[config.mk]
export PLATFORM = asap7
export DESIGN_NAME = sb_at_rsp_tx_flat
export DESIGN_NICKNAME = d
export VERILOG_FILES = /design/src/rtl/sb_at_rsp_tx_if.sv /design/src/rtl/sb_at_rsp_tx.sv /design/src/flat_wrapper.sv
export SDC_FILE = /design/constraint.sdc
export NUM_CORES = 1
export LEC_CHECK = 0
export BUFFER_PORTS_ARGS = -buffer_cell BUFx2_ASAP7_75t_R
export CAP_MARGIN = 25
export CORE_MARGIN = 1
export CORE_UTILIZATION = 25
export CORNER = TC
export CTS_CLUSTER_DIAMETER = 8
export DETAILED_ROUTE_END_ITERATION = 8
export MAX_ROUTING_LAYER = M5
export PLACE_DENSITY = 0.52
export SYNTH_ARGS = -nofsm -noshare
export SYNTH_HDL_FRONTEND = slang
export SYNTH_SLANG_ARGS = --single-unit
[constraint.sdc]
# times in ps, capacitances in fF
create_clock -name sb_clk -period 394 [get_ports sb_clk]
set_input_delay 39.4 -clock sb_clk [delete_from_list [all_inputs] [get_ports sb_clk]]
set_output_delay 39.4 -clock sb_clk [all_outputs]
set_load 1 [all_outputs]
[src/rtl/sb_at_rsp_tx_if.sv]
// Response-request and symbol-stream signals between the decoder, sb_at_rsp_tx and the sideband serializer.
// slave = the transmitter; master = the request source plus serializer side.
interface sb_at_rsp_tx_if;
  logic        tdisconnect;
  logic        rsp_req;
  logic        rsp_write;
  logic [7:0]  rsp_address;
  logic [23:0] rsp_data;
  logic        sym_ready;
  logic [9:0]  sbtx;
  logic        sym_valid;
  logic        rsp_busy;
  logic        rsp_done;

  modport master (
    output tdisconnect, rsp_req, rsp_write, rsp_address, rsp_data, sym_ready,
    input  sbtx, sym_valid, rsp_busy, rsp_done
  );

  modport slave (
    input  tdisconnect, rsp_req, rsp_write, rsp_address, rsp_data, sym_ready,
    output sbtx, sym_valid, rsp_busy, rsp_done
  );
endinterface

[src/rtl/sb_at_rsp_tx.sv]
// Sideband AT-response transmitter: frames one response as DLE STX ADDR CMD [D0..D2] CRC_L CRC_H DLE ETX.
// Defining SB_DLE_STUFF_EN inserts an extra DLE after any ADDR/CMD/DATA/CRC byte equal to DLE_SYMBOL.
module sb_at_rsp_tx #(
  parameter logic [7:0]  DLE_SYMBOL = 8'hFE,
  parameter logic [7:0]  STX_RSP    = 8'h04,
  parameter logic [7:0]  ETX_SYMBOL = 8'h40,
  parameter logic [15:0] CRC_POLY   = 16'h8005,
  parameter logic [15:0] CRC_INIT   = 16'hFFFF
) (
  input  logic          sb_clk,
  input  logic          rst,
  sb_at_rsp_tx_if.slave bus
);

  typedef enum logic [3:0] {
    ST_IDLE    = 4'd0,
    ST_SOF_DLE = 4'd1,
    ST_STX     = 4'd2,
    ST_ADDR    = 4'd3,
    ST_CMD     = 4'd4,
    ST_DATA    = 4'd5,
    ST_CRC     = 4'd6,
    ST_EOF_DLE = 4'd7,
    ST_ETX     = 4'd8
`ifdef SB_DLE_STUFF_EN
    , ST_STUFF = 4'd9
`endif
  } state_e;

  localparam logic [9:0] IDLE_LINE = 10'h3FF;

  state_e      state_q, state_d;
  logic [1:0]  cnt_q, cnt_d;
  logic [15:0] crc_q, crc_d;
  logic [7:0]  addr_q, addr_d;
  logic        write_q, write_d;
  logic [23:0] data_q, data_d;
  logic [9:0]  sbtx_q, sbtx_d;
  logic        valid_q, valid_d;
  logic        busy_q, busy_d;
  logic        done_q, done_d;
`ifdef SB_DLE_STUFF_EN
  state_e      ret_state_q, ret_state_d;
  logic [1:0]  ret_cnt_q, ret_cnt_d;
`endif
  state_e      nxt_state_s;
  logic [1:0]  nxt_cnt_s;
  logic        hs_s;
  logic [7:0]  cur_byte_s;
  logic [7:0]  sym_byte_s;

  // CRC-16, MSB of the byte first, no reflection
  function automatic logic [15:0] crc16_byte(input logic [15:0] crc, input logic [7:0] b);
    logic [15:0] c;
    c = crc;
    for (int i = 7; i >= 0; i--) begin
      if (c[15] ^ b[i]) begin
        c = {c[14:0], 1'b0} ^ CRC_POLY;
      end else begin
        c = {c[14:0], 1'b0};
      end
    end
    return c;
  endfunction

  function automatic logic [7:0] frame_byte(input state_e st, input logic [1:0] cnt,
                                            input logic [7:0] addr, input logic wr,
                                            input logic [23:0] data, input logic [15:0] crc);
    logic [7:0] b;
    case (st)
      ST_SOF_DLE: b = DLE_SYMBOL;
      ST_STX:     b = STX_RSP;
      ST_ADDR:    b = addr;
      ST_CMD:     b = wr ? {1'b1, 7'd0} : {1'b0, 7'd3};
      ST_DATA: begin
        case (cnt)
          2'd0:    b = data[7:0];
          2'd1:    b = data[15:8];
          default: b = data[23:16];
        endcase
      end
      ST_CRC:     b = (cnt == 2'd0) ? crc[7:0] : crc[15:8];
      ST_EOF_DLE: b = DLE_SYMBOL;
      ST_ETX:     b = ETX_SYMBOL;
`ifdef SB_DLE_STUFF_EN
      ST_STUFF:   b = DLE_SYMBOL;
`endif
      default:    b = 8'hFF;
    endcase
    return b;
  endfunction

  // Next-state, request latch and running CRC; the byte being handshaken is the registered symbol
  always_comb begin
    state_d     = state_q;
    cnt_d       = cnt_q;
    crc_d       = crc_q;
    addr_d      = addr_q;
    write_d     = write_q;
    data_d      = data_q;
    done_d      = 1'b0;
    nxt_state_s = state_q;
    nxt_cnt_s   = cnt_q;
`ifdef SB_DLE_STUFF_EN
    ret_state_d = ret_state_q;
    ret_cnt_d   = ret_cnt_q;
`endif
    hs_s       = valid_q & bus.sym_ready;
    cur_byte_s = sbtx_q[8:1];

    if (bus.tdisconnect) begin
      state_d = ST_IDLE;
      cnt_d   = 2'd0;
    end else if (state_q == ST_IDLE) begin
      if (bus.rsp_req) begin
        addr_d  = bus.rsp_address;
        write_d = bus.rsp_write;
        data_d  = bus.rsp_data;
        crc_d   = CRC_INIT;
        state_d = ST_SOF_DLE;
        cnt_d   = 2'd0;
      end else begin
        state_d = ST_IDLE;
      end
    end else if (hs_s) begin
      nxt_cnt_s = 2'd0;
      case (state_q)
        ST_SOF_DLE: nxt_state_s = ST_STX;
        ST_STX: begin
          crc_d       = crc16_byte(crc_q, cur_byte_s);
          nxt_state_s = ST_ADDR;
        end
        ST_ADDR: begin
          crc_d       = crc16_byte(crc_q, cur_byte_s);
          nxt_state_s = ST_CMD;
        end
        ST_CMD: begin
          crc_d       = crc16_byte(crc_q, cur_byte_s);
          nxt_state_s = write_q ? ST_CRC : ST_DATA;
        end
        ST_DATA: begin
          crc_d = crc16_byte(crc_q, cur_byte_s);
          if (cnt_q == 2'd2) begin
            nxt_state_s = ST_CRC;
          end else begin
            nxt_state_s = ST_DATA;
            nxt_cnt_s   = cnt_q + 2'd1;
          end
        end
        ST_CRC: begin
          if (cnt_q == 2'd1) begin
            nxt_state_s = ST_EOF_DLE;
          end else begin
            nxt_state_s = ST_CRC;
            nxt_cnt_s   = cnt_q + 2'd1;
          end
        end
        ST_EOF_DLE: nxt_state_s = ST_ETX;
        ST_ETX: begin
          nxt_state_s = ST_IDLE;
          done_d      = 1'b1;
        end
`ifdef SB_DLE_STUFF_EN
        ST_STUFF: begin
          nxt_state_s = ret_state_q;
          nxt_cnt_s   = ret_cnt_q;
        end
`endif
        default: nxt_state_s = ST_IDLE;
      endcase

`ifdef SB_DLE_STUFF_EN
      // The stuffed DLE remembers where the frame resumes, including a mid-field counter
      if ((state_q == ST_ADDR || state_q == ST_CMD || state_q == ST_DATA || state_q == ST_CRC)
          && cur_byte_s == DLE_SYMBOL) begin
        state_d     = ST_STUFF;
        cnt_d       = 2'd0;
        ret_state_d = nxt_state_s;
        ret_cnt_d   = nxt_cnt_s;
      end else begin
        state_d = nxt_state_s;
        cnt_d   = nxt_cnt_s;
      end
`else
      state_d = nxt_state_s;
      cnt_d   = nxt_cnt_s;
`endif
    end else begin
      state_d = state_q;
    end
  end

  // Symbol for the next cycle, encoded from the next state so every output leaves a flop
  always_comb begin
    sym_byte_s = frame_byte(state_d, cnt_d, addr_d, write_d, data_d, crc_d);
    busy_d     = (state_d != ST_IDLE);
    valid_d    = busy_d;
    if (busy_d) begin
      sbtx_d = {1'b1, sym_byte_s, 1'b0};
    end else begin
      sbtx_d = IDLE_LINE;
    end
  end

  // State and output registers with synchronous active-low reset
  always_ff @(posedge sb_clk) begin
    if (!rst) begin
      state_q     <= ST_IDLE;
      cnt_q       <= 2'd0;
      crc_q       <= CRC_INIT;
      addr_q      <= 8'd0;
      write_q     <= 1'b0;
      data_q      <= 24'd0;
      sbtx_q      <= IDLE_LINE;
      valid_q     <= 1'b0;
      busy_q      <= 1'b0;
      done_q      <= 1'b0;
`ifdef SB_DLE_STUFF_EN
      ret_state_q <= ST_IDLE;
      ret_cnt_q   <= 2'd0;
`endif
    end else begin
      state_q     <= state_d;
      cnt_q       <= cnt_d;
      crc_q       <= crc_d;
      addr_q      <= addr_d;
      write_q     <= write_d;
      data_q      <= data_d;
      sbtx_q      <= sbtx_d;
      valid_q     <= valid_d;
      busy_q      <= busy_d;
      done_q      <= done_d;
`ifdef SB_DLE_STUFF_EN
      ret_state_q <= ret_state_d;
      ret_cnt_q   <= ret_cnt_d;
`endif
    end
  end

  assign bus.sbtx      = sbtx_q;
  assign bus.sym_valid = valid_q;
  assign bus.rsp_busy  = busy_q;
  assign bus.rsp_done  = done_q;

endmodule

[src/flat_wrapper.sv]
// flat-port wrapper written by rule: the top's interface ports become plain ports
module sb_at_rsp_tx_flat 
#(
  parameter logic [7:0]  DLE_SYMBOL = 8'hFE,
  parameter logic [7:0]  STX_RSP    = 8'h04,
  parameter logic [7:0]  ETX_SYMBOL = 8'h40,
  parameter logic [15:0] CRC_POLY   = 16'h8005,
  parameter logic [15:0] CRC_INIT   = 16'hFFFF
)
  (sb_clk, rst, bus_tdisconnect, bus_rsp_req, bus_rsp_write, bus_rsp_address, bus_rsp_data, bus_sym_ready, bus_sbtx, bus_sym_valid, bus_rsp_busy, bus_rsp_done);
  sb_at_rsp_tx_if bus_i ();
  input  logic sb_clk;
  input  logic rst;
  input wire logic [$bits(bus_i.tdisconnect)-1:0] bus_tdisconnect;
  input wire logic [$bits(bus_i.rsp_req)-1:0] bus_rsp_req;
  input wire logic [$bits(bus_i.rsp_write)-1:0] bus_rsp_write;
  input wire logic [$bits(bus_i.rsp_address)-1:0] bus_rsp_address;
  input wire logic [$bits(bus_i.rsp_data)-1:0] bus_rsp_data;
  input wire logic [$bits(bus_i.sym_ready)-1:0] bus_sym_ready;
  output wire logic [$bits(bus_i.sbtx)-1:0] bus_sbtx;
  output wire logic [$bits(bus_i.sym_valid)-1:0] bus_sym_valid;
  output wire logic [$bits(bus_i.rsp_busy)-1:0] bus_rsp_busy;
  output wire logic [$bits(bus_i.rsp_done)-1:0] bus_rsp_done;
  assign bus_i.tdisconnect = bus_tdisconnect;
  assign bus_i.rsp_req = bus_rsp_req;
  assign bus_i.rsp_write = bus_rsp_write;
  assign bus_i.rsp_address = bus_rsp_address;
  assign bus_i.rsp_data = bus_rsp_data;
  assign bus_i.sym_ready = bus_sym_ready;
  assign bus_sbtx = bus_i.sbtx;
  assign bus_sym_valid = bus_i.sym_valid;
  assign bus_rsp_busy = bus_i.rsp_busy;
  assign bus_rsp_done = bus_i.rsp_done;
  sb_at_rsp_tx #(.DLE_SYMBOL(DLE_SYMBOL), .STX_RSP(STX_RSP), .ETX_SYMBOL(ETX_SYMBOL), .CRC_POLY(CRC_POLY), .CRC_INIT(CRC_INIT)) u_core (.sb_clk(sb_clk), .rst(rst), .bus(bus_i));
endmodule
==> flow_summary.html, run 1 <==
<table>
<tr><th>Metric</th><th>Value</th></tr>
<tr><th colspan="2">Die</th></tr>
<tr><td>Floorplan die height</td><td>approximately 17 um</td></tr>
<tr><td>Die Span X</td><td>16.81 um</td></tr>
<tr><td>Effective utilization at floorplan</td><td>0.2550</td></tr>
<tr><td>Area of the placeable core</td><td>about 210 um^2</td></tr>
<tr><td>I/O pin cnt</td><td>51</td></tr>
<tr><td>Count of standard-cell rows</td><td>54</td></tr>
<tr><td>Die Footprint</td><td>about 280 um^2</td></tr>
<tr><th colspan="2">Route</th></tr>
<tr><td>Via count</td><td>between 3000 and 4000</td></tr>
<tr><td>Post-route ant nets</td><td>0</td></tr>
<tr><td>Routed vias/inst</td><td>around 6.5</td></tr>
<tr><td>M4 wire len</td><td>approximately 84 um</td></tr>
<tr><td>Remaining routing DRC violations</td><td>0</td></tr>
<tr><td>First drt pass iteration count</td><td>3</td></tr>
<tr><td>Number of DRC violations after detailed-routing iteration 0</td><td>89</td></tr>
<tr><td>Length of routed M3 wiring</td><td>between 500 and 600 um</td></tr>
<tr><td>Drt wl/cell</td><td>around 2 um</td></tr>
<tr><td>DRT M2 WL</td><td>491 um</td></tr>
<tr><td>WL final</td><td>1153 um</td></tr>
<tr><th colspan="2">STA</th></tr>
<tr><td>Least setup slack across all paths after layout</td><td>around 27 ps</td></tr>
<tr><td>Worst rel slew slack</td><td>0.6010</td></tr>
<tr><td>Finish-stage setup viols</td><td>0</td></tr>
<tr><td>Slew @ Worst Pin</td><td>127.7 ps</td></tr>
<tr><td>Clock Skew</td><td>4.085 ps</td></tr>
<tr><td>Share of the cycle needed by the critical path after routing</td><td>0.9308</td></tr>
<tr><td>Final Critical Period</td><td>366.7 ps</td></tr>
<tr><td>Top achievable clock speed</td><td>roughly 2700 MHz</td></tr>
<tr><td>RSZ-0062 raised after global routing</td><td>false</td></tr>
<tr><td>Hold_ws</td><td>roughly 8.3 ps</td></tr>
<tr><td>Final number of hold-violating endpoints</td><td>0</td></tr>
<tr><td>Total negative setup slack</td><td>0 ps</td></tr>
<tr><td>Count of final max-slew check failures</td><td>0</td></tr>
<tr><th colspan="2">Clock tree</th></tr>
<tr><td>Clock slew at the register clock pins of the worst setup and hold paths</td><td>approximately 24 ps</td></tr>
<tr><td>CTS Buffer Depth</td><td>2</td></tr>
<tr><td>Root Driver</td><td>BUFx4_ASAP7_75t_R</td></tr>
<tr><td>Number of post-CTS setup repair buffers</td><td>0</td></tr>
<tr><td>H-tree Lvls</td><td>3</td></tr>
<tr><td>Clock Latency Late Sink</td><td>roughly 64 ps</td></tr>
<tr><td>Total clock sinks</td><td>66</td></tr>
<tr><td># resized after CTS</td><td>0</td></tr>
<tr><td>Clock tree from TritonCTS</td><td>built</td></tr>
<tr><td>Number of buffers inserted during clock tree synthesis</td><td>9</td></tr>
<tr><th colspan="2">Synth</th></tr>
<tr><td>Post-synth top flop</td><td>DFFHQNx1_ASAP7_75t_R</td></tr>
<tr><td>Post-synthesis compound-gate area fraction</td><td>0.2240</td></tr>
<tr><td>Basic-gate share of the synthesized area counting and, or, nand and nor cells</td><td>0.2828</td></tr>
<tr><td>Post-synthesis async set-or-reset flop share</td><td>0</td></tr>
<tr><td>Yosys warnings</td><td>1</td></tr>
<tr><td>Share of the yosys chip area belonging to registers</td><td>0.3512</td></tr>
<tr><td>Post-synthesis xor/xnor area fraction</td><td>0.07608</td></tr>
<tr><td>Synthesized instance count</td><td>about 420</td></tr>
<tr><td>Area share of fa/ha/maj cells after synthesis</td><td>0</td></tr>
<tr><td>Post-Synthesis Net Count</td><td>462</td></tr>
<tr><td>Post-Synthesis Cell Area</td><td>about 55 um^2</td></tr>
<tr><td>Register bit count reported by yosys</td><td>66</td></tr>
<tr><td>Average cell area after synthesis</td><td>0.1293 um^2</td></tr>
<tr><td>Cell variety after synth</td><td>38</td></tr>
<tr><td>Largest family of logic cells by synthesized area</td><td>simple AND/OR/NAND/NOR gates</td></tr>
<tr><th colspan="2">Place</th></tr>
<tr><td>Placed cells</td><td>roughly 570</td></tr>
<tr><td>GP Congestion</td><td>about 0.62</td></tr>
<tr><td>Number of port buffers</td><td>just under 50</td></tr>
<tr><td>Post-detailed-placement cell area</td><td>60.71 um^2</td></tr>
<tr><td>Half-perimeter wire length of the detailed placement result</td><td>around 900 um</td></tr>
<tr><td>Post-place setup slack</td><td>approximately 27 ps</td></tr>
<tr><th colspan="2">Final layout</th></tr>
<tr><td>Number of standard cells in the layout, taps in and fillers out</td><td>approximately 590</td></tr>
<tr><td>Inserted Diodes</td><td>0</td></tr>
<tr><td>Layout net count</td><td>approximately 510</td></tr>
<tr><td>Final core utilization</td><td>0.2939</td></tr>
<tr><td>Layout overhead on the synthesized area</td><td>15.24%</td></tr>
<tr><td>Final standard cell area without fillers</td><td>approximately 63 um^2</td></tr>
<tr><td>Share of layout cells above drive strength 1</td><td>0.3833</td></tr>
<tr><th colspan="2">Critical path</th></tr>
<tr><td>Combined buffer and inverter count along the critical path</td><td>2</td></tr>
<tr><td>Slowest cell on the critical path</td><td>DFFHQNx1_ASAP7_75t_R</td></tr>
<tr><td>Most used cell along the critical path</td><td>BUFx3_ASAP7_75t_R</td></tr>
<tr><td>List of cells traversed by the critical path</td><td>BUFx3 -&gt; NOR2x1 -&gt; AND5x1 -&gt; OA31x2 -&gt; NAND2x1 -&gt; OR3x1 -&gt; BUFx3 -&gt; AO21x1 -&gt; AOI221x1 -&gt; OR4x1</td></tr>
<tr><td>Worst path max stage delay</td><td>a little over 70 ps</td></tr>
<tr><td>Worst Setup End Kind</td><td>register</td></tr>
<tr><td>Cell family with the largest share of critical-path delay</td><td>simple AND/OR/NAND/NOR gates</td></tr>
<tr><td>Crit path max fanout</td><td>7</td></tr>
<tr><td>Signal arrival time at the worst endpoint</td><td>420 ps</td></tr>
<tr><td>Worst endpoint required time</td><td>447 ps</td></tr>
<tr><td>Category of the worst setup path launch point</td><td>register</td></tr>
<tr><td>Category of the critical setup timing path</td><td>reg2reg</td></tr>
<tr><th colspan="2">Min path</th></tr>
<tr><td>Hold WC Path Type</td><td>in2reg</td></tr>
<tr><th colspan="2">Flow run</th></tr>
<tr><td>Number of max-capacitance violations reported</td><td>0</td></tr>
<tr><th colspan="2">Pwr</th></tr>
<tr><td>Leakage power figure</td><td>59.61 nW</td></tr>
<tr><td>Overall power consumption</td><td>around 450 uW</td></tr>
<tr><td>Worst voltage drop across the vdd grid</td><td>approximately 2.4 mV</td></tr>
<tr><td>Pwr Density</td><td>between 7000 and 8000 nW/um^2</td></tr>
<tr><th colspan="2">GRT</th></tr>
<tr><td>Final global-route overflow total</td><td>0</td></tr>
<tr><td>Wire length of the first global-routing pass</td><td>1815 um</td></tr>
<tr><td>Number of global-route vias before repair</td><td>3655</td></tr>
<tr><td>GRT Overall Usage</td><td>0.06626</td></tr>
<tr><td>Largest net degree at the start of global routing</td><td>42</td></tr>
<tr><th colspan="2">Run status</th></tr>
<tr><td>Result of the run</td><td>complete, no violations</td></tr>
</table>
[sequential cells by signal (all words and copies together), names as in the netlist]
name,count
u_core.addr_q,8
u_core.bus.rsp_done,1
u_core.bus.sbtx,9
u_core.bus.sym_valid,1
u_core.cnt_q,2
u_core.crc_q,16
u_core.data_q,24
u_core.state_q,4
u_core.write_q,1
[cell usage after synthesis, types with 3 or more instances]
cell type              n  share of area
AND2x2_ASAP7_75t_R    37          0.059
OR4x1_ASAP7_75t_R     14          0.026
AOI221x1_ASAP7_75t_R   6          0.022
NAND2x1_ASAP7_75t_R   26          0.042
AO22x1_ASAP7_75t_R    12          0.029
DFFHQNx1_ASAP7_75t_R  66           0.35
AND5x1_ASAP7_75t_R     3         0.0064
NOR2x1_ASAP7_75t_R    53          0.085
AO221x1_ASAP7_75t_R    3         0.0080
AND3x1_ASAP7_75t_R    14          0.022
OA21x2_ASAP7_75t_R    17          0.032
AO21x1_ASAP7_75t_R    48          0.077
OA211x2_ASAP7_75t_R    6          0.013
BUFx2_ASAP7_75t_R     20          0.027
OR3x1_ASAP7_75t_R      7          0.011
BUFx3_ASAP7_75t_R      4         0.0064
XNOR2x2_ASAP7_75t_R   26          0.076
OR2x2_ASAP7_75t_R      6         0.0096
AND4x1_ASAP7_75t_R     4         0.0074
INVx1_ASAP7_75t_R     23          0.018
OAI22x1_ASAP7_75t_R    7          0.019
[cells by family (layout without fill, tap and decap cells)]
family	Yosys count	in the layout
AO/OA/AOI/OAI	108	108
AND/OR/NAND/NOR	170	170
buffers and inverters	53	109
other	1	1
flip-flops	66	66
XOR/XNOR	26	26
[layer usage]
layer | global-route usage | share of wire | vias to the layer above
M5 | 0.01772 | 0.035 | 0
M2 | 0.1177 | 0.43 | 2026
M4 | 0.01738 | 0.073 | 35
M6 | - | 0 | 0
M1 | - | - | 1557
M7 | - | 0 | -
M3 | 0.09645 | 0.47 | 192
[layout by cell type (no fill, tap or decap), drive strengths merged, types with 12 or more instances in the layout]
master,Yosys,layout
DFFHQN,66,66
NAND2,26,26
OR4,14,14
OA21,17,17
XNOR2,26,26
AO22,12,12
AND2,38,38
NOR2,53,53
BUF,28,81
INV,25,28
AO21,48,48
AND3,15,15
[worst paths after layout]
path	from	to	slack [ps]	cells past startpoint
max	u_core.state_q[0]$_SDFF_PN0_	u_core.bus.sbtx[6]$_SDFF_PN1_	27	10
min	bus_rsp_data[1]	u_core.data_q[1]$_SDFF_PN0_	8	2
min reg2reg	u_core.data_q[23]$_SDFF_PN0_	u_core.data_q[23]$_SDFF_PN0_	61	1
max reg2reg	u_core.state_q[0]$_SDFF_PN0_	u_core.bus.sbtx[6]$_SDFF_PN1_	27	10
[final cells by class]
class                   instances  area (um^2)
well taps                     108        3.149
flip-flops and latches         66        19.25
fillers                       953        151.8
inverters                      25        1.123
clock inverters                 3       0.2624
multi-input cells             304        31.94
clock buffers                  13        2.114
tie cells                       1      0.04374
repair buffers                 68        5.278
[what timing repair did]
action,CTS,global route
setup endpoints to repair,0,0
hold buffers,0,1
hold endpoints to repair,0,1
[where the power goes]
part           switching (mW)  internal, mW
combinational          0.0268        0.0227
sequential            0.00260         0.205
clock                  0.0806         0.110
total                   0.110         0.338
Note: power is estimated with default switching activity, not from simulation.
==> run 2, diff against run 1 <==
--- a/config.mk
+++ b/config.mk
@@ -14,6 +14,7 @@
 export DETAILED_ROUTE_END_ITERATION = 8
 export MAX_ROUTING_LAYER = M5
 export PLACE_DENSITY = 0.52
+export REMOVE_ABC_BUFFERS = 1
 export SYNTH_ARGS = -nofsm -noshare
 export SYNTH_HDL_FRONTEND = slang
 export SYNTH_SLANG_ARGS = --single-unit
==> run 2 against run 1 <==
Against the previous run: sequential power about the same; worst setup slack got worse by 11 ps; clock power is 12% lower; via count grew 2.0%; global-route usage increased by 0.13 points; wire length increased by 1.1%; register-to-register slack worse by 11 ps; sequential share of layout area is 0.22 points higher; worst hold slack worse by 4.7 ps; critical endpoint is now u_core.bus.sbtx[2]$_SDFF_PN1_; combinational power is essentially flat; die area unchanged; clock skew is 0.12 ps lower.
==> flow_summary.html, run 2 (synthesis results as in run 1) <==
<table>
<tr><th>Metric</th><th>Value</th></tr>
<tr><th colspan="2">Die</th></tr>
<tr><td>Floorplan die height</td><td>16.81 um</td></tr>
<tr><td>Die Span X</td><td>~17 um</td></tr>
<tr><td>Area of the placeable core</td><td>214.9 um^2</td></tr>
<tr><td>Die Footprint</td><td>between 200 and 300 um^2</td></tr>
<tr><td>Count of standard-cell rows</td><td>54</td></tr>
<tr><td>I/O pin cnt</td><td>roughly 50</td></tr>
<tr><td>Effective utilization at floorplan</td><td>0.2550</td></tr>
<tr><th colspan="2">Clock tree</th></tr>
<tr><td>Clock tree from TritonCTS</td><td>built</td></tr>
<tr><td>Total clock sinks</td><td>66</td></tr>
<tr><td>Root Driver</td><td>BUFx4_ASAP7_75t_R</td></tr>
<tr><td>Number of post-CTS setup repair buffers</td><td>0</td></tr>
<tr><td>Number of buffers inserted during clock tree synthesis</td><td>9</td></tr>
<tr><td>H-tree Lvls</td><td>3</td></tr>
<tr><td>Number of buffers inserted for hold repair after clock tree synthesis</td><td>0</td></tr>
<tr><td>CTS Buffer Depth</td><td>2</td></tr>
<tr><td>Clock Latency Late Sink</td><td>approximately 64 ps</td></tr>
<tr><td>Clock slew at the register clock pins of the worst setup and hold paths</td><td>~23 ps</td></tr>
<tr><td># resized after CTS</td><td>0</td></tr>
<tr><th colspan="2">GRT</th></tr>
<tr><td>Number of global-route vias before repair</td><td>3627</td></tr>
<tr><td>GRT Overall Usage</td><td>0.06758</td></tr>
<tr><td>Final global-route overflow total</td><td>0</td></tr>
<tr><td>Wire length of the first global-routing pass</td><td>about 1900 um</td></tr>
<tr><td>Largest net degree at the start of global routing</td><td>42</td></tr>
<tr><th colspan="2">Critical path</th></tr>
<tr><td>R2r endpoint</td><td>u_core.bus.sbtx[2]$_SDFF_PN1_</td></tr>
<tr><td>Category of the critical setup timing path</td><td>reg2reg</td></tr>
<tr><td>Register-to-Register Setup Slack</td><td>16 ps</td></tr>
<tr><td>Critical Path End</td><td>u_core.bus.sbtx[2]$_SDFF_PN1_</td></tr>
<tr><td>Worst Setup End Kind</td><td>register</td></tr>
<tr><td>Signal arrival time at the worst endpoint</td><td>436 ps</td></tr>
<tr><td>Source of the worst register-to-register timing path</td><td>u_core.state_q[2]$_SDFF_PN0_</td></tr>
<tr><td>Worst endpoint required time</td><td>about 450 ps</td></tr>
<tr><td>Crit path max fanout</td><td>10</td></tr>
<tr><td>Category of the worst setup path launch point</td><td>register</td></tr>
<tr><td>Worst R2R Path Depth</td><td>8</td></tr>
<tr><td>Beginning of the critical path</td><td>u_core.state_q[2]$_SDFF_PN0_</td></tr>
<tr><th colspan="2">Final layout</th></tr>
<tr><td>Most used cells in the layout excluding fill and tap cells</td><td>DFFHQNx1_ASAP7_75t_R (66), NOR2x1_ASAP7_75t_R (53), BUFx2_ASAP7_75t_R (49)</td></tr>
<tr><td>Max reg flops</td><td>24</td></tr>
<tr><td>Largest reg by FF count</td><td>u_core.data_q</td></tr>
<tr><td>Final core utilization</td><td>0.2918</td></tr>
<tr><td>Inserted Diodes</td><td>0</td></tr>
<tr><td>Layout net count</td><td>around 500</td></tr>
<tr><td>Most common cell after layout, fill and taps aside</td><td>DFFHQNx1_ASAP7_75t_R</td></tr>
<tr><td>Layout overhead on the synthesized area</td><td>14.42%</td></tr>
<tr><td>Number of standard cells in the layout, taps in and fillers out</td><td>585</td></tr>
<tr><td>Share of layout cells above drive strength 1</td><td>0.3795</td></tr>
<tr><td>Final standard cell area without fillers</td><td>between 60 and 70 um^2</td></tr>
<tr><th colspan="2">Route</th></tr>
<tr><td>WL final</td><td>between 1000 and 1500 um</td></tr>
<tr><td>Remaining routing DRC violations</td><td>0</td></tr>
<tr><td>First drt pass iteration count</td><td>3</td></tr>
<tr><td>Routed vias/inst</td><td>6.641</td></tr>
<tr><td>Number of DRC violations after detailed-routing iteration 0</td><td>95</td></tr>
<tr><td>Post-route ant nets</td><td>0</td></tr>
<tr><td>Drt wl/cell</td><td>between 1.5 and 2 um</td></tr>
<tr><td>Via count</td><td>just under 4000</td></tr>
<tr><th colspan="2">STA</th></tr>
<tr><td>Total negative setup slack</td><td>0 ps</td></tr>
<tr><td>RSZ-0062 raised after global routing</td><td>false</td></tr>
<tr><td>Final Critical Period</td><td>roughly 380 ps</td></tr>
<tr><td>Least setup slack across all paths after layout</td><td>between 15 and 20 ps</td></tr>
<tr><td>Share of the cycle needed by the critical path after routing</td><td>0.9595</td></tr>
<tr><td>Clock Skew</td><td>3.967 ps</td></tr>
<tr><td>Hold_ws</td><td>about 3.6 ps</td></tr>
<tr><td>Finish-stage setup viols</td><td>0</td></tr>
<tr><td>Top achievable clock speed</td><td>2645 MHz</td></tr>
<tr><td>Slew @ Worst Pin</td><td>~120 ps</td></tr>
<tr><td>Count of final max-slew check failures</td><td>0</td></tr>
<tr><td>Worst rel slew slack</td><td>0.6124</td></tr>
<tr><td>Final number of hold-violating endpoints</td><td>0</td></tr>
<tr><th colspan="2">Place</th></tr>
<tr><td>Post-place setup slack</td><td>about 23 ps</td></tr>
<tr><td>Half-perimeter wire length of the detailed placement result</td><td>880 um</td></tr>
<tr><td>Number of port buffers</td><td>between 40 and 50</td></tr>
<tr><td>Placed cells</td><td>around 570</td></tr>
<tr><td>GP Congestion</td><td>0.5852</td></tr>
<tr><td>Post-detailed-placement cell area</td><td>between 60 and 70 um^2</td></tr>
<tr><th colspan="2">Pwr</th></tr>
<tr><td>Switching part of the total</td><td>0.2472</td></tr>
<tr><td>Pwr Density</td><td>between 6000 and 7000 nW/um^2</td></tr>
<tr><td>Overall power consumption</td><td>between 400 and 500 uW</td></tr>
<tr><td>Internal power of the cells</td><td>320.5 uW</td></tr>
<tr><td>Net switching component of the power</td><td>approximately 110 uW</td></tr>
<tr><td>Combinational power share</td><td>0.117</td></tr>
<tr><td>Part of the power in registers</td><td>0.488</td></tr>
<tr><td>Worst voltage drop across the vdd grid</td><td>approximately 1.9 mV</td></tr>
<tr><td>Clock network fraction of total power</td><td>0.395</td></tr>
<tr><td>Leakage power figure</td><td>just under 60 nW</td></tr>
<tr><th colspan="2">Min path</th></tr>
<tr><td>Hold WC Path Type</td><td>in2reg</td></tr>
<tr><th colspan="2">Run status</th></tr>
<tr><td>Result of the run</td><td>complete, no violations</td></tr>
<tr><th colspan="2">Flow run</th></tr>
<tr><td>Number of max-capacitance violations reported</td><td>0</td></tr>
</table>
## run 2: cell count changes in the layout (fill, tap and decap cells not counted)
cell / delta
BUFx2_ASAP7_75t_R: -1
BUFx24_ASAP7_75t_R: -1
BUFx3_ASAP7_75t_R: -4
BUFx4f_ASAP7_75t_R: +2
BUFx6f_ASAP7_75t_R: +2
INVx6_ASAP7_75t_R: -1
## run 2: worst min path at each step
stage                                   endpoint  depth (start not counted)                    startpoint  slack (ps)
finish              u_core.data_q[23]$_SDFF_PN0_                          3              bus_rsp_data[23]           4
floorplan             u_core.crc_q[0]$_SDFF_PN1_                          1                           rst          35
global placement    u_core.data_q[23]$_SDFF_PN0_                          1  u_core.data_q[23]$_SDFF_PN0_          61
CTS                 u_core.data_q[23]$_SDFF_PN0_                          3              bus_rsp_data[23]         0.2
detailed placement  u_core.data_q[23]$_SDFF_PN0_                          1  u_core.data_q[23]$_SDFF_PN0_          61
global route        u_core.data_q[23]$_SDFF_PN0_                          3              bus_rsp_data[23]        0.02
## run 2: metal layers
metal | GRT usage | up-vias | wire [um]
M1 | - | 1551 | -
M2 | 0.1285 | 2120 | 526
M3 | 0.09049 | 174 | 515
M4 | 0.01850 | 40 | 82
M5 | 0.01829 | 0 | 41
M6 | - | 0 | 0
M7 | - | - | 0
## run 2: layout make-up
| cell class | instances | area, um^2 |
|---|---|---|
| timing repair buffer | 65 | 5.147 |
| clock buffer | 14 | 1.910 |
| inverter | 25 | 1.123 |
| tap | 108 | 3.149 |
| clock inverter | 2 | 0.1458 |
| sequential | 66 | 19.25 |
| multi-input combinational | 304 | 31.94 |
| tie | 1 | 0.04374 |
| fill | 965 | 152.2 |
## run 2: power by group through the flow
stage | Clock [mW] | Sequential [mW] | Combinational (mW)
floorplan | 0 | 0.216 | 0.0329
global placement | 0 | 0.216 | 0.0501
detailed placement | 0 | 0.216 | 0.0501
CTS | 0.171 | 0.208 | 0.0503
global route | 0.177 | 0.208 | 0.0527
finish | 0.168 | 0.208 | 0.0499
## run 2: critical path: stages (launching register included)
cell	delay, ps
DFFHQNx1_ASAP7_75t_R	88
AND4x2_ASAP7_75t_R	56
NOR2x1_ASAP7_75t_R	22
OA21x2_ASAP7_75t_R	25
OA21x2_ASAP7_75t_R	28
OA21x2_ASAP7_75t_R	29
AO221x1_ASAP7_75t_R	36
AO21x1_ASAP7_75t_R	39
OR5x1_ASAP7_75t_R	46
==> run 3, diff against run 2 <==
--- a/config.mk
+++ b/config.mk
@@ -13,8 +13,7 @@
 export CTS_CLUSTER_DIAMETER = 8
 export DETAILED_ROUTE_END_ITERATION = 8
 export MAX_ROUTING_LAYER = M5
-export PLACE_DENSITY = 0.52
-export REMOVE_ABC_BUFFERS = 1
+export PLACE_DENSITY = 0.41
 export SYNTH_ARGS = -nofsm -noshare
 export SYNTH_HDL_FRONTEND = slang
 export SYNTH_SLANG_ARGS = --single-unit
==> run 3 against run 2 <==
Against the previous run: non-clock buffer count fell by 1; sequential share of layout area about the same; utilization about the same; combinational power shrank 1%; largest power group unchanged; clock skew is 0.056 ps lower; cell count shrank 0.17%; worst setup slack lost 1.2 ps; critical endpoint unchanged; total power grew 5.0%.
==> flow_summary.html, run 3 (synthesis results as in run 1) <==
<table>
<tr><th>Metric</th><th>Value</th></tr>
<tr><th colspan="2">Clock tree</th></tr>
<tr><td>Number of post-CTS setup repair buffers</td><td>0</td></tr>
<tr><td>Root Driver</td><td>BUFx4_ASAP7_75t_R</td></tr>
<tr><td>Clock tree from TritonCTS</td><td>built</td></tr>
<tr><td>Clock slew at the register clock pins of the worst setup and hold paths</td><td>~24 ps</td></tr>
<tr><td>Clock Latency Late Sink</td><td>approximately 64 ps</td></tr>
<tr><td>H-tree Lvls</td><td>3</td></tr>
<tr><td>CTS Buffer Depth</td><td>2</td></tr>
<tr><td>Number of buffers inserted during clock tree synthesis</td><td>9</td></tr>
<tr><td>Total clock sinks</td><td>between 60 and 70</td></tr>
<tr><th colspan="2">GRT</th></tr>
<tr><td>Wire length of the first global-routing pass</td><td>1896 um</td></tr>
<tr><td>GRT Overall Usage</td><td>0.06993</td></tr>
<tr><td>Number of global-route vias before repair</td><td>3588</td></tr>
<tr><td>Largest net degree at the start of global routing</td><td>42</td></tr>
<tr><td>Final global-route overflow total</td><td>0</td></tr>
<tr><th colspan="2">Critical path</th></tr>
<tr><td>Crit path max fanout</td><td>10</td></tr>
<tr><td>Slowest cell on the critical path</td><td>DFFHQNx1_ASAP7_75t_R</td></tr>
<tr><td>Worst path max stage delay</td><td>approximately 90 ps</td></tr>
<tr><td>Combined buffer and inverter count along the critical path</td><td>0</td></tr>
<tr><td>Cell family with the largest share of critical-path delay</td><td>compound AO/OA/AOI/OAI gates</td></tr>
<tr><td>Most used cell along the critical path</td><td>OA21x2_ASAP7_75t_R</td></tr>
<tr><td>Category of the critical setup timing path</td><td>reg2reg</td></tr>
<tr><td>List of cells traversed by the critical path</td><td>AND4x2 -&gt; NOR2x1 -&gt; OA21x2 -&gt; OA21x2 -&gt; OA21x2 -&gt; AO221x1 -&gt; AO21x1 -&gt; OR5x1</td></tr>
<tr><td>Category of the worst setup path launch point</td><td>register</td></tr>
<tr><td>Worst Setup End Kind</td><td>register</td></tr>
<tr><td>Signal arrival time at the worst endpoint</td><td>roughly 440 ps</td></tr>
<tr><td>Worst endpoint required time</td><td>about 450 ps</td></tr>
<tr><th colspan="2">STA</th></tr>
<tr><td>Final Critical Period</td><td>~380 ps</td></tr>
<tr><td>Finish-stage setup viols</td><td>0</td></tr>
<tr><td>Slew @ Worst Pin</td><td>136.7 ps</td></tr>
<tr><td>Worst rel slew slack</td><td>0.5727</td></tr>
<tr><td>Share of the cycle needed by the critical path after routing</td><td>0.9627</td></tr>
<tr><td>Total negative setup slack</td><td>0 ps</td></tr>
<tr><td>Clock Skew</td><td>3.911 ps</td></tr>
<tr><td>RSZ-0062 raised after global routing</td><td>false</td></tr>
<tr><td>Least setup slack across all paths after layout</td><td>roughly 15 ps</td></tr>
<tr><td>Count of final max-slew check failures</td><td>0</td></tr>
<tr><td>Final number of hold-violating endpoints</td><td>0</td></tr>
<tr><td>Top achievable clock speed</td><td>approximately 2600 MHz</td></tr>
<tr><th colspan="2">Final layout</th></tr>
<tr><td>Final standard cell area without fillers</td><td>about 63 um^2</td></tr>
<tr><td>Layout overhead on the synthesized area</td><td>14.55%</td></tr>
<tr><td>Layout net count</td><td>around 500</td></tr>
<tr><td>Max reg flops</td><td>24</td></tr>
<tr><td>Most common cell after layout, fill and taps aside</td><td>DFFHQNx1_ASAP7_75t_R</td></tr>
<tr><td>Count of filler cells inserted in the layout</td><td>between 1000 and 1500</td></tr>
<tr><td>Inserted Diodes</td><td>0</td></tr>
<tr><td>Most used cells in the layout excluding fill and tap cells</td><td>DFFHQNx1_ASAP7_75t_R (66), NOR2x1_ASAP7_75t_R (53), BUFx2_ASAP7_75t_R (51)</td></tr>
<tr><td>Share of layout cells above drive strength 1</td><td>0.3782</td></tr>
<tr><td>Largest reg by FF count</td><td>u_core.data_q</td></tr>
<tr><th colspan="2">Route</th></tr>
<tr><td>Length of routed M3 wiring</td><td>roughly 550 um</td></tr>
<tr><td>Number of DRC violations after detailed-routing iteration 0</td><td>48</td></tr>
<tr><td>Remaining routing DRC violations</td><td>0</td></tr>
<tr><td>WL final</td><td>approximately 1200 um</td></tr>
<tr><td>Routed vias/inst</td><td>6.462</td></tr>
<tr><td>Drt wl/cell</td><td>2.080 um</td></tr>
<tr><td>Via count</td><td>between 3000 and 4000</td></tr>
<tr><td>DRT M2 WL</td><td>556 um</td></tr>
<tr><td>Post-route ant nets</td><td>0</td></tr>
<tr><td>M4 wire len</td><td>~75 um</td></tr>
<tr><td>First drt pass iteration count</td><td>2</td></tr>
<tr><th colspan="2">Pwr</th></tr>
<tr><td>Leakage power figure</td><td>about 60 nW</td></tr>
<tr><td>Internal power of the cells</td><td>between 300 and 400 uW</td></tr>
<tr><td>Pwr Density</td><td>7118 nW/um^2</td></tr>
<tr><td>Clock network fraction of total power</td><td>0.424</td></tr>
<tr><td>Part of the power in registers</td><td>0.465</td></tr>
<tr><td>Overall power consumption</td><td>roughly 450 uW</td></tr>
<tr><td>Worst voltage drop across the vdd grid</td><td>between 2 and 3 mV</td></tr>
<tr><td>Net switching component of the power</td><td>between 100 and 150 uW</td></tr>
<tr><td>Switching part of the total</td><td>0.2479</td></tr>
<tr><td>Combinational power share</td><td>0.111</td></tr>
<tr><th colspan="2">Place</th></tr>
<tr><td>GP Congestion</td><td>approximately 0.60</td></tr>
<tr><td>Post-place setup slack</td><td>between 15 and 20 ps</td></tr>
<tr><td>Half-perimeter wire length of the detailed placement result</td><td>approximately 920 um</td></tr>
<tr><td>Post-detailed-placement cell area</td><td>60.36 um^2</td></tr>
<tr><td>Number of port buffers</td><td>just under 50</td></tr>
<tr><th colspan="2">Die</th></tr>
<tr><td>Area of the placeable core</td><td>214.9 um^2</td></tr>
<tr><td>I/O pin cnt</td><td>between 50 and 60</td></tr>
<tr><td>Die Span X</td><td>between 15 and 20 um</td></tr>
<tr><td>Floorplan die height</td><td>between 15 and 20 um</td></tr>
<tr><td>Effective utilization at floorplan</td><td>0.2550</td></tr>
<tr><td>Die Footprint</td><td>between 200 and 300 um^2</td></tr>
<tr><td>Count of standard-cell rows</td><td>54</td></tr>
<tr><th colspan="2">Flow run</th></tr>
<tr><td>Number of max-capacitance violations reported</td><td>0</td></tr>
<tr><th colspan="2">Min path</th></tr>
<tr><td>Hold WC Path Type</td><td>in2reg</td></tr>
<tr><th colspan="2">Run status</th></tr>
<tr><td>Result of the run</td><td>complete, no violations</td></tr>
</table>
[run 3: cell count changes in the layout (fill, tap and decap cells not counted), sizes merged]
cell  previous run  this run
INV             27        28
BUF             79        77
[run 3: power by group through the flow]
stage | registers, mW | logic [mW] | clock network (mW)
2_1_floorplan | 0.216 | 0.0387 | 0
3_3_place_gp | 0.216 | 0.0501 | 0
3_5_place_dp | 0.216 | 0.0497 | 0
4_1_cts | 0.208 | 0.0500 | 0.194
5_1_grt | 0.208 | 0.0524 | 0.201
6_report | 0.208 | 0.0494 | 0.190
[run 3: cell type report]
cell class              count  area (um^2)  share of cell area
repair buffers             64        4.928             0.07850
flip-flops and latches     66        19.25              0.3065
well taps                 108        3.149             0.05016
tie cells                   1      0.04374           0.0006967
multi-input cells         304        31.94              0.5088
inverters                  25        1.123             0.01788
clock inverters             3       0.2770            0.004412
clock buffers              13        2.070             0.03298
[run 3: routing by layer]
layer / global-route usage / part of all wire / vias to the layer above
M7: - / 0 / -
M6: - / 0 / 0
M5: 0.01844 / 0.030 / 0
M4: 0.01613 / 0.062 / 34
M3: 0.09879 / 0.45 / 154
M2: 0.1300 / 0.46 / 2037
M1: - / - / 1549
[run 3: path summary, 6_finish.rpt]
kind	startpoint	to	slack [ps]	cells after the start
worst max-delay path	u_core.state_q[0]$_SDFF_PN0_	u_core.bus.sbtx[2]$_SDFF_PN1_	15	8
worst min-delay path	bus_rsp_data[1]	u_core.data_q[1]$_SDFF_PN0_	9	2
worst max register to register	u_core.state_q[0]$_SDFF_PN0_	u_core.bus.sbtx[2]$_SDFF_PN1_	15	8
worst min register to register	u_core.data_q[23]$_SDFF_PN0_	u_core.data_q[23]$_SDFF_PN0_	61	1
[run 3: metrics by stage]
step                utilization  instances  hold WS (ps)
finish                   0.2921        584         8.784
global route             0.2921        584         2.658
CTS                      0.2921        584         5.158
detailed placement       0.2808        567         61.22
global placement         0.2808        567         61.16
floorplan                     -        424         51.79
[run 3: repair_timing]
action | CTS | global route
gates resized for setup | 0 | 0
hold buffers | 1 | 0
endpoints found under the hold margin | 1 | 0
endpoints found under the setup margin | 0 | 0
